--- src/rtl/if_id_pkg.sv ---
// Shared widths, NOP encoding and handshake state type for the fetch/decode skid stage.
package if_id_pkg;

  localparam int unsigned PC_W_DEF   = 32;
  localparam int unsigned INST_W_DEF = 32;
  localparam logic [31:0] NOP_INST   = '0;

  typedef enum logic [1:0] {EMPTY, ONE, TWO} stage_state_t;

endpackage

--- src/rtl/if_id_skid_stage_entry.sv ---
// One held beat of the fetch/decode stage: LANES slots of pc/inst.
// Slots whose lane_valid bit is clear are stored as pc=0 and a NOP instruction.
module stage_entry
  import if_id_pkg::*;
#(
  parameter int unsigned PC_W   = PC_W_DEF,
  parameter int unsigned INST_W = INST_W_DEF,
  parameter int unsigned LANES  = 1
) (
  input  logic                    clk,
  input  logic                    rst,
  input  logic                    load,
  input  logic                    clear,
  input  logic [LANES-1:0]        lane_valid_d,
  input  logic [LANES*PC_W-1:0]   pc_d,
  input  logic [LANES*INST_W-1:0] inst_d,
  output logic [LANES-1:0]        lane_valid,
  output logic [LANES*PC_W-1:0]   pc,
  output logic [LANES*INST_W-1:0] inst
);

  always_ff @(posedge clk) begin
    if (rst || clear) begin
      lane_valid <= '0;
      pc         <= '0;
      inst       <= '0;
    end else if (load) begin
      lane_valid <= lane_valid_d;
      for (int unsigned i = 0; i < LANES; i++) begin
        pc[i*PC_W +: PC_W]       <= lane_valid_d[i] ? pc_d[i*PC_W +: PC_W] : '0;
        inst[i*INST_W +: INST_W] <= lane_valid_d[i] ? inst_d[i*INST_W +: INST_W]
                                                    : INST_W'(NOP_INST);
      end
    end
  end

endmodule

--- src/rtl/if_id_skid_stage.sv ---
// Elastic fetch/decode register: valid/ready handshake with a two-entry skid
// (main drives decode, skid holds the younger overflow beat), flush and stall counter.
module if_id_skid_stage
  import if_id_pkg::*;
#(
  parameter int unsigned PC_W   = PC_W_DEF,
  parameter int unsigned INST_W = INST_W_DEF,
  parameter int unsigned LANES  = 1,
  parameter int unsigned CNT_W  = 16
) (
  input  logic                    clk,
  input  logic                    rst,
  input  logic                    flush,
  input  logic                    in_valid,
  output logic                    in_ready,
  input  logic [LANES-1:0]        in_lane_valid,
  input  logic [LANES*PC_W-1:0]   in_pc,
  input  logic [LANES*INST_W-1:0] in_inst,
  output logic                    out_valid,
  input  logic                    out_ready,
  output logic [LANES-1:0]        out_lane_valid,
  output logic [LANES*PC_W-1:0]   out_pc,
  output logic [LANES*INST_W-1:0] out_inst,
  output logic [CNT_W-1:0]        stall_cycles
);

  stage_state_t state, next_state;

  logic accept, drain;
  logic main_load, main_clear, main_from_skid;
  logic skid_load, skid_clear;

  logic [LANES-1:0]        skid_lane_valid;
  logic [LANES*PC_W-1:0]   skid_pc;
  logic [LANES*INST_W-1:0] skid_inst;

  logic [LANES-1:0]        main_lane_valid_d;
  logic [LANES*PC_W-1:0]   main_pc_d;
  logic [LANES*INST_W-1:0] main_inst_d;

  // in_ready comes straight from the state register, so out_ready never reaches it.
  assign in_ready  = (state != TWO);
  assign out_valid = (state != EMPTY);

  // Beats with no valid slot complete the handshake but are not stored.
  assign accept = in_valid && in_ready && (|in_lane_valid);
  assign drain  = out_valid && out_ready;

  always_ff @(posedge clk) begin
    if (rst) state <= EMPTY;
    else     state <= next_state;
  end

  always_comb begin
    next_state     = state;
    main_load      = 1'b0;
    main_clear     = 1'b0;
    main_from_skid = 1'b0;
    skid_load      = 1'b0;
    skid_clear     = 1'b0;
    if (flush) begin
      next_state = EMPTY;
      main_clear = 1'b1;
      skid_clear = 1'b1;
    end else begin
      case (state)
        EMPTY: begin
          if (accept) begin
            next_state = ONE;
            main_load  = 1'b1;
          end
        end
        ONE: begin
          if (accept && drain) begin
            main_load = 1'b1;
          end else if (accept) begin
            next_state = TWO;
            skid_load  = 1'b1;
          end else if (drain) begin
            next_state = EMPTY;
            main_clear = 1'b1;
          end
        end
        TWO: begin
          if (drain) begin
            next_state     = ONE;
            main_load      = 1'b1;
            main_from_skid = 1'b1;
            skid_clear     = 1'b1;
          end
        end
        default: next_state = EMPTY;
      endcase
    end
  end

  assign main_lane_valid_d = main_from_skid ? skid_lane_valid : in_lane_valid;
  assign main_pc_d         = main_from_skid ? skid_pc         : in_pc;
  assign main_inst_d       = main_from_skid ? skid_inst       : in_inst;

  stage_entry #(.PC_W(PC_W), .INST_W(INST_W), .LANES(LANES)) u_main (
    .clk          (clk),
    .rst          (rst),
    .load         (main_load),
    .clear        (main_clear),
    .lane_valid_d (main_lane_valid_d),
    .pc_d         (main_pc_d),
    .inst_d       (main_inst_d),
    .lane_valid   (out_lane_valid),
    .pc           (out_pc),
    .inst         (out_inst)
  );

  stage_entry #(.PC_W(PC_W), .INST_W(INST_W), .LANES(LANES)) u_skid (
    .clk          (clk),
    .rst          (rst),
    .load         (skid_load),
    .clear        (skid_clear),
    .lane_valid_d (in_lane_valid),
    .pc_d         (in_pc),
    .inst_d       (in_inst),
    .lane_valid   (skid_lane_valid),
    .pc           (skid_pc),
    .inst         (skid_inst)
  );

  always_ff @(posedge clk) begin
    if (rst) begin
      stall_cycles <= '0;
    end else if (out_valid && !out_ready && (stall_cycles != '1)) begin
      stall_cycles <= stall_cycles + CNT_W'(1);
    end
  end

endmodule
--- config.mk ---
export PLATFORM = asap7
export DESIGN_NAME = if_id_skid_stage
export DESIGN_NICKNAME = d
export VERILOG_FILES = /design/src/rtl/if_id_pkg.sv /design/src/rtl/if_id_skid_stage_entry.sv /design/src/rtl/if_id_skid_stage.sv
export SDC_FILE = /design/constraint.sdc
export NUM_CORES = 1
export LEC_CHECK = 0
export BUFFER_PORTS_ARGS = -buffer_cell BUFx4_ASAP7_75t_R
export CORE_MARGIN = 2
export CORE_UTILIZATION = 30
export CORNER = BC
export CTS_CLUSTER_SIZE = 30
export DETAILED_ROUTE_END_ITERATION = 8
export SLEW_MARGIN = 20
export SYNTH_ARGS = -nofsm -noshare
export SYNTH_HDL_FRONTEND = slang
export SYNTH_SLANG_ARGS = --single-unit
--- constraint.sdc ---
# times in ps, capacitances in fF
create_clock -name clk -period 270 [get_ports clk]
set_input_delay 40.5 -clock clk [delete_from_list [all_inputs] [get_ports clk]]
set_output_delay 40.5 -clock clk [all_outputs]
set_load 10 [all_outputs]
==> results of run 1 <==
-- cell type report --
class                           instances  share of cell area [%]
Sequential cell                       148                   33.72
Multi-Input combinational cell        398                   35.39
Inverter                              154                   5.284
Clock buffer                           27                   4.646
Timing Repair Buffer                  233                   17.39
Tap cell                              134                   3.052
Clock inverter                          5                  0.5238
-- power by group --
| group | total (mW) | internal [mW] | switching (mW) | leakage, nW |
|---|---|---|---|---|
| combinational | 0.183 | 0.0862 | 0.0970 | 49.2 |
| sequential | 0.848 | 0.841 | 0.00709 | 24.4 |
| clock | 0.989 | 0.638 | 0.351 | 6.12 |
| total | 2.02 | 1.57 | 0.455 | 79.7 |
-- cell families after synthesis --
family                 synth area share, %
buffers and inverters                12.56
AO/OA/AOI/OAI                        27.50
AND/OR/NAND/NOR                      16.30
flip-flops                           42.67
XOR/XNOR                            0.9658
-- sequential cells by signal (all words and copies together), names as in the netlist --
register / flops
u_skid.lane_valid: 1
u_main.inst: 32
stall_cycles: 16
u_skid.inst: 32
u_skid.pc: 32
state: 2
u_main.lane_valid: 1
u_main.pc: 32
-- per-layer routing --
layer,GRT usage [%],wire (µm),up-vias
M7,0,0,-
M6,0,0,0
M5,1.923,87,0
M4,2.891,217,95
M3,10.71,1085,359
M2,13.06,1017,3957
M1,-,-,2977
-- metrics by stage --
stage / util, % / power [mW] / hold slack [ps] / area, µm² / cells
2_1_floorplan: - / 0.9718 / 35.23 / 101.1 / 766
3_3_place_gp: 35.37 / 1.040 / 39.27 / 117.1 / 1008
3_5_place_dp: 35.37 / 1.040 / 38.95 / 117.1 / 1008
4_1_cts: 38.16 / 2.027 / 0.008833 / 126.4 / 1076
5_1_grt: 38.67 / 2.067 / 0.07701 / 128.0 / 1099
6_report: 38.67 / 2.020 / 4.722 / 128.0 / 1099
-- final timing paths --
check	startpoint	endpoint	slack (ps)
setup / recovery	state[0]	u_main.inst[0]	40
hold / removal	in_inst[18]	u_skid.inst[18]	5
setup reg to reg	state[0]	u_main.inst[0]	40
hold reg to reg	stall_cycles[15]	stall_cycles[15]	40
-- cell usage in the layout (no fill, tap or decap), types with 2 or more instances in the layout --
master and instances:
INVx3 2, OAI21x1 5, AND3x1 9, BUFx6f 9
DFFHQNx1 147, BUFx4 153, AOI21x1 3, BUFx10 16
OR4x1 9, AO21x1 2, BUFx2 60, AND2x2 6
OR3x1 74, BUFx12 7, XNOR2x2 4, INVx5 2
OR2x2 4, AOI211x1 64, INVx1 152, AND4x1 3
INVx2 2, BUFx3 13, OA211x2 130, BUFx24 2
NAND2x1 74
-- worst reg2reg max path: cells and delay by family (launching register included) --
family	cells	stage delay [ps]
and+or+nand+nor	2	90
AOI/OAI and AO/OA	2	37
buffers and inverters	2	34
DFF	1	56
==> flow_summary.yaml, run 1 <==
yosys:
  synth_top_area_share_pct: 42.67
  synthTopCellsByArea: "DFFHQNx1, OA211x2, AOI211x1, INVx1, OR3x1"
  synth_nets: 836
  synth-seq-area-share_pct: 42.67
  synthArstFlopShare_pct: 0
  mappedNetlistArea_um2: 101.1
  yosysMostFrequentCell: "INVx1"
  ys_seq_elements: 148
  ys.flop_type: "DFFHQNx1"
  yosysWarnings: 1
  yosysTopAreaCell: "DFFHQNx1"
  avgSynthCellArea_um2: 0.1320
  ys_top_cells_by_count: "INVx1, DFFHQNx1, OA211x2"
  synth_cell_types: 29
  netlist_instances: 766
sta:
  setup_viol: 0
  finalCriticalPeriod_ps: 229.9
  finalHoldViolCount: 0
  rsz0062_at_grt: "false"
  max_freq_mhz: 4349
  tightestPinTransition_ps: 110.3
  slew_viol_final: 0
  final.setup.worst_slack_ps: 40.07
  fin_setup_tns_ps: 0
  relSlewSlack_pct: 65.52
  fin_worst_skew_ps: 3.989
  finalCritPeriodShare_pct: 85.16
worst_setup_path:
  ff2ff_path_depth: 6
  critPathRequiredTime_ps: 319
  cp_cell_sequence: "INVx2 -> OR4x1 -> BUFx6f -> OR3x1 -> OA211x2 -> AOI211x1"
  cp.arrival_ps: 279
  start_kind: "flop"
  worst-setup-path-type: "reg -> reg"
  worst-path-stages: 6
  critPathBufInv: 2
  max_stage_delay_ps: 56
  cpLargestDelayFamily: "simple AND/OR/NAND/NOR gates"
  critical_path.endpoint_type: "flop"
  path_max_fanout: 64
  slowest_stage: "DFFHQNx1"
routing:
  drt_pass1_iterations: 4
  wirelength_um: 2408
  wire_per_inst_um: 2.191
  via_per_inst: 6.722
  vias: 7388
  ant_nets: 0
  drc_errors: 0
  first_iter_violations: 114
floorplan:
  core_um2: 331.2
  start_util_pct: 30.54
  die_y_um: 22.36
  rows: 67
  die_area_um2: 500.0
  die_w_um: 22.36
  ios: 153
pwr:
  ir_worst_vdd_v: 0.006208
  powerDensity_nw_per_um2: 15780
  p_leak_nw: 79.74
clock_tree:
  postCtsSetupBuffers: 0
  root_buffer: "BUFx4"
  clock_latency_ps: 64
  clk_pin_slew_ps: 13
  cts_max_path_buffers: 2
  cts_made_buffers: 17
  cts_tree: "done"
  cts_htree_levels: 4
  cts_resized: 0
  ctsHoldBuffers: 36
  clock_sinks: 148
final_layout:
  drive_gt1_share_pct: 43.32
  area_growth_pct: 26.60
  fill_cells: 1547
  diodes: 0
  final_nets: 1022
  multi_input_area_um2: 45.31
  seqCellArea_um2: 43.17
global_routing:
  grt_max_degree: 66
  grt_pass1_wl_um: 3756
  overflow: 0
  grt_usage_pct: 5.833
  grt_pass1_vias: 6907
placement:
  post-place-ws_ps: 53.23
  gp_congestion: 0.5389
  portBuffers: 152
  hpwlAfterDp_um: 1681
status:
  status: "finished, final reports clean"
hold_path:
  hp-class: "in -> reg"
  holdPathStages: 2
flow_run:
  drv_cap: 0
No activity file was read; power rests on OpenSTA's default activity.
==> inputs of run 2 (changes only) <==
CELL_PAD_IN_SITES_DETAIL_PLACEMENT = 1   (was default)
CELL_PAD_IN_SITES_GLOBAL_PLACEMENT = 2   (was default)
PLACE_DENSITY_LB_ADDON = 0.1   (was default)
==> flow_summary.yaml, run 2 (synthesized netlist as in run 1, its figures left out) <==
clock_tree:
  ctsHoldBuffers: 41
  cts_max_path_buffers: 2
  cts_htree_levels: 4
  clock_latency_ps: 63
  root_buffer: "BUFx4"
  clock_sinks: 148
  clk_pin_slew_ps: 13
  cts_made_buffers: 17
  cts_resized: 0
  cts_tree: "done"
  postCtsSetupBuffers: 0
floorplan:
  die_y_um: 22.36
  start_util_pct: 30.54
  die_w_um: 22.36
  rows: 67
  core_um2: 331.2
  die_area_um2: 500.0
  ios: 153
pwr:
  powerDensity_nw_per_um2: 14830
  power_mw: 1.891
  ir_worst_vdd_v: 0.003838
  p_leak_nw: 78.96
routing:
  drt_pass1_iterations: 4
  wirelength_um: 2756
  drc_errors: 0
  wire_per_inst_um: 2.501
  via_per_inst: 6.833
  first_iter_violations: 146
  vias: 7530
  ant_nets: 0
final_layout:
  post-route-util_pct: 38.52
  stdcell_area_um2: 127.5
  final_cell_mix: "BUFx4, INVx1, DFFHQNx1"
  final_nets: 1025
  fill_cells: 1940
  diodes: 0
  layout_commonest_cell: "BUFx4"
  area_growth_pct: 26.11
  drive_gt1_share_pct: 43.49
worst_setup_path:
  critical_path.endpoint_type: "flop"
  worst-setup-path-type: "reg -> reg"
  cp_cell_sequence: "INVx2 -> AND3x1 -> AND2x2 -> BUFx6f -> OA211x2 -> AOI211x1"
  critPathBufInv: 2
  critPathRequiredTime_ps: 319
  slowest_stage: "DFFHQNx1"
  start_kind: "flop"
  path_max_fanout: 31
  reg2reg_slack_ps: 42
  max_stage_delay_ps: 58
  cpLargestDelayFamily: "flip-flops"
  cp.arrival_ps: 277
status:
  status: "finished, final reports clean"
global_routing:
  grt_pass1_vias: 7588
  grt_max_degree: 66
  grt_pass1_wl_um: 4216
  grt_usage_pct: 6.605
  overflow: 0
sta:
  final.setup.worst_slack_ps: 41.61
  rsz0062_at_grt: "false"
  fin_worst_skew_ps: 3.666
  fin_setup_tns_ps: 0
  finalCritPeriodShare_pct: 84.59
  relSlewSlack_pct: 72.24
  setup_viol: 0
  slew_viol_final: 0
  max_freq_mhz: 4378
  finalCriticalPeriod_ps: 228.4
  finalHoldViolCount: 0
  tightestPinTransition_ps: 88.84
placement:
  gp_congestion: 0.5430
  postPlaceCellArea_um2: 117.2
  post-place-ws_ps: 49.14
  portBuffers: 152
  hpwlAfterDp_um: 1857
hold_path:
  hp-class: "in -> reg"
flow_run:
  drv_cap: 0
==> run 2: cell types whose count changed in the layout (fill, tap and decap cells not counted), sizes merged <==
cell     before  now
CKINVDC       1    2
BUF         260  257
INV         158  163
==> run 2: final timing paths <==
kind	start	to	cells after the start
worst max-delay path	state[1]	u_main.pc[15]	6
worst min-delay path	in_pc[30]	u_skid.pc[30]	2
worst max register to register	state[1]	u_main.pc[15]	6
worst min register to register	stall_cycles[15]	stall_cycles[15]	1
==> run 2: report_power, final <==
group	switching [mW]	internal [mW]	leakage (nW)
Sequential	0.00718	0.840	24.4
Clock	0.373	0.486	5.02
Combinational	0.0989	0.0858	49.5
==> run 2: metrics by stage <==
step	cells	hold WS [ps]
2_1_floorplan	766	35.23
3_3_place_gp	1008	38.91
3_5_place_dp	1008	39.25
4_1_cts	1081	0.03024
5_1_grt	1102	0.05942
6_report	1102	4.790
==> run 2: layer usage <==
metal | track usage, % | share of wire, % | routed length, µm
M5 | 2.018 | 3.9 | 108
M6 | 0 | 0 | 0
M7 | 0 | 0 | 0
M4 | 2.975 | 7.4 | 204
M3 | 12.98 | 47 | 1302
M2 | 14.22 | 41 | 1140
==> run 2: layout make-up <==
cell class	count	area, µm²	area share, %
clock buffer	21	4.389	3.441
clock inverter	11	1.458	1.143
inverter	154	6.765	5.304
multi-input combinational	398	45.31	35.53
sequential	148	43.17	33.85
tap	134	3.907	3.064
timing repair buffer	236	22.54	17.67
==> inputs of run 3 (changes only) <==
clock period = 240 ps   (was 270 ps; I/O delays follow)
==> flow_summary.yaml, run 3 (synthesized netlist as in run 1, its figures left out) <==
routing:
  vias: 7645
  wirelength_um: 2750
  via_per_inst: 6.875
  ant_nets: 0
  first_iter_violations: 119
  drc_errors: 0
  drt_pass1_iterations: 4
  wire_per_inst_um: 2.473
clock_tree:
  clock_sinks: 148
  cts_tree: "done"
  clock_latency_ps: 63
  root_buffer: "BUFx4"
  cts_resized: 0
  clk_pin_slew_ps: 12
  cts_htree_levels: 4
  cts_made_buffers: 17
  cts_max_path_buffers: 2
global_routing:
  grt_pass1_wl_um: 4253
  grt_usage_pct: 6.635
  grt_max_degree: 39
  overflow: 0
  grt_pass1_vias: 7694
worst_setup_path:
  start_kind: "flop"
  worst-setup-path-type: "reg -> reg"
  cp.arrival_ps: 278
  critical_path.endpoint_type: "flop"
  critPathRequiredTime_ps: 289
  path_max_fanout: 21
placement:
  gp_congestion: 0.5421
  portBuffers: 152
  post-place-ws_ps: 17.29
  dp.cells: 1012
  postPlaceCellArea_um2: 117.4
  hpwlAfterDp_um: 1905
sta:
  fin_setup_tns_ps: 0
  slew_viol_final: 0
  tightestPinTransition_ps: 82.02
  rsz0062_at_grt: "false"
  finalHoldViolCount: 0
  relSlewSlack_pct: 74.37
  max_freq_mhz: 4363
  fin_worst_skew_ps: 3.555
  final.setup.worst_slack_ps: 10.81
  finalCritPeriodShare_pct: 95.50
  setup_viol: 0
  finalCriticalPeriod_ps: 229.2
final_layout:
  drive_gt1_share_pct: 44.07
  stdcell_area_um2: 128.6
  layout_commonest_cell: "BUFx4"
  fin_cells: 1112
  area_growth_pct: 27.13
  final_nets: 1035
  final_cell_mix: "BUFx4, INVx1, DFFHQNx1"
  diodes: 0
pwr:
  switching_share_pct: 22.20
  powerDensity_nw_per_um2: 17470
  seq_power_share_pct: 42.5
  p_leak_nw: 80.18
  combPwrFrac_pct: 9.4
  switching_power_uw: 498.6
  clkPwrFrac_pct: 48.1
  power_mw: 2.246
  ir_worst_vdd_v: 0.005787
  power.internal_mw: 1.747
hold_path:
  hp-class: "in -> reg"
floorplan:
  die_w_um: 22.36
  core_um2: 331.2
  ios: 153
  die_y_um: 22.36
  start_util_pct: 30.54
  rows: 67
  die_area_um2: 500.0
flow_run:
  drv_cap: 0
status:
  status: "finished, final reports clean"
-- run 3: changes by cell type in the layout (fill, tap and decap cells not counted) --
cell | before | now
BUFx12 | 2 | 5
BUFx2 | 62 | 69
BUFx24 | 1 | 2
BUFx3 | 12 | 18
BUFx4f | 1 | 5
BUFx6f | 10 | 8
CKINVDCx5p33 | 2 | 0
INVx3 | 4 | 2
INVx5 | 4 | 0
INVx6 | 1 | 0
-- run 3: layout make-up --
type                       count  area [µm²]
sequential                   148       43.17
multi-input combinational    398       45.31
clock buffer                  30       6.065
inverter                     154       6.765
tap                          134       3.907
timing repair buffer         246       23.21
clock inverter                 2      0.1458
fill                        1986       202.6
-- run 3: path summary, 6_finish.rpt --
check,startpoint,end,slack [ps],cells after the start
setup reg to reg,state[1],u_main.pc[22],11,6
setup / recovery,state[1],u_main.pc[22],11,6
hold / removal,rst,state[0],7,4
hold reg to reg,stall_cycles[15],stall_cycles[15],40,1
-- run 3: repair_timing --
action,CTS,global route
hold buffers,68,0
setup buffers,0,0
endpoints found under the setup margin,0,0
hold endpoints to repair,67,0
-- run 3: per-stage QoR --
| stage | hold slack, ps | util [%] |
|---|---|---|
| floorplan | 30.73 | - |
| finish | 7.263 | 38.83 |
| CTS | 3.231 | 38.83 |
| global route | 4.608 | 38.83 |
| global placement | 38.92 | 35.46 |
| detailed placement | 38.94 | 35.46 |
-- run 3: metal layers --
metal	global-route usage (%)	wire [µm]	vias to the layer above	share of wire, %
M1	-	-	3004	-
M6	0	0	0	0
M4	3.128	214	98	7.8
M7	0	0	-	0
M5	1.868	95	2	3.5
M2	14.44	1155	4207	42
M3	12.91	1284	334	47
-- run 3: worst max-delay path, cell delays in order, from the launching register on --
cell and delay, ps:
DFFHQNx1 57, INVx2 15, AND3x1 23, AND2x2 39
BUFx6f 27, OA211x2 31, AOI211x1 10
-- run 3: power by group through the flow --
stage	registers [mW]	logic (mW)	clock network [mW]
finish	0.954	0.210	1.08
global route	0.954	0.221	1.13
CTS	0.955	0.214	1.10
detailed placement	0.983	0.189	0
global placement	0.983	0.188	0
floorplan	0.982	0.111	0
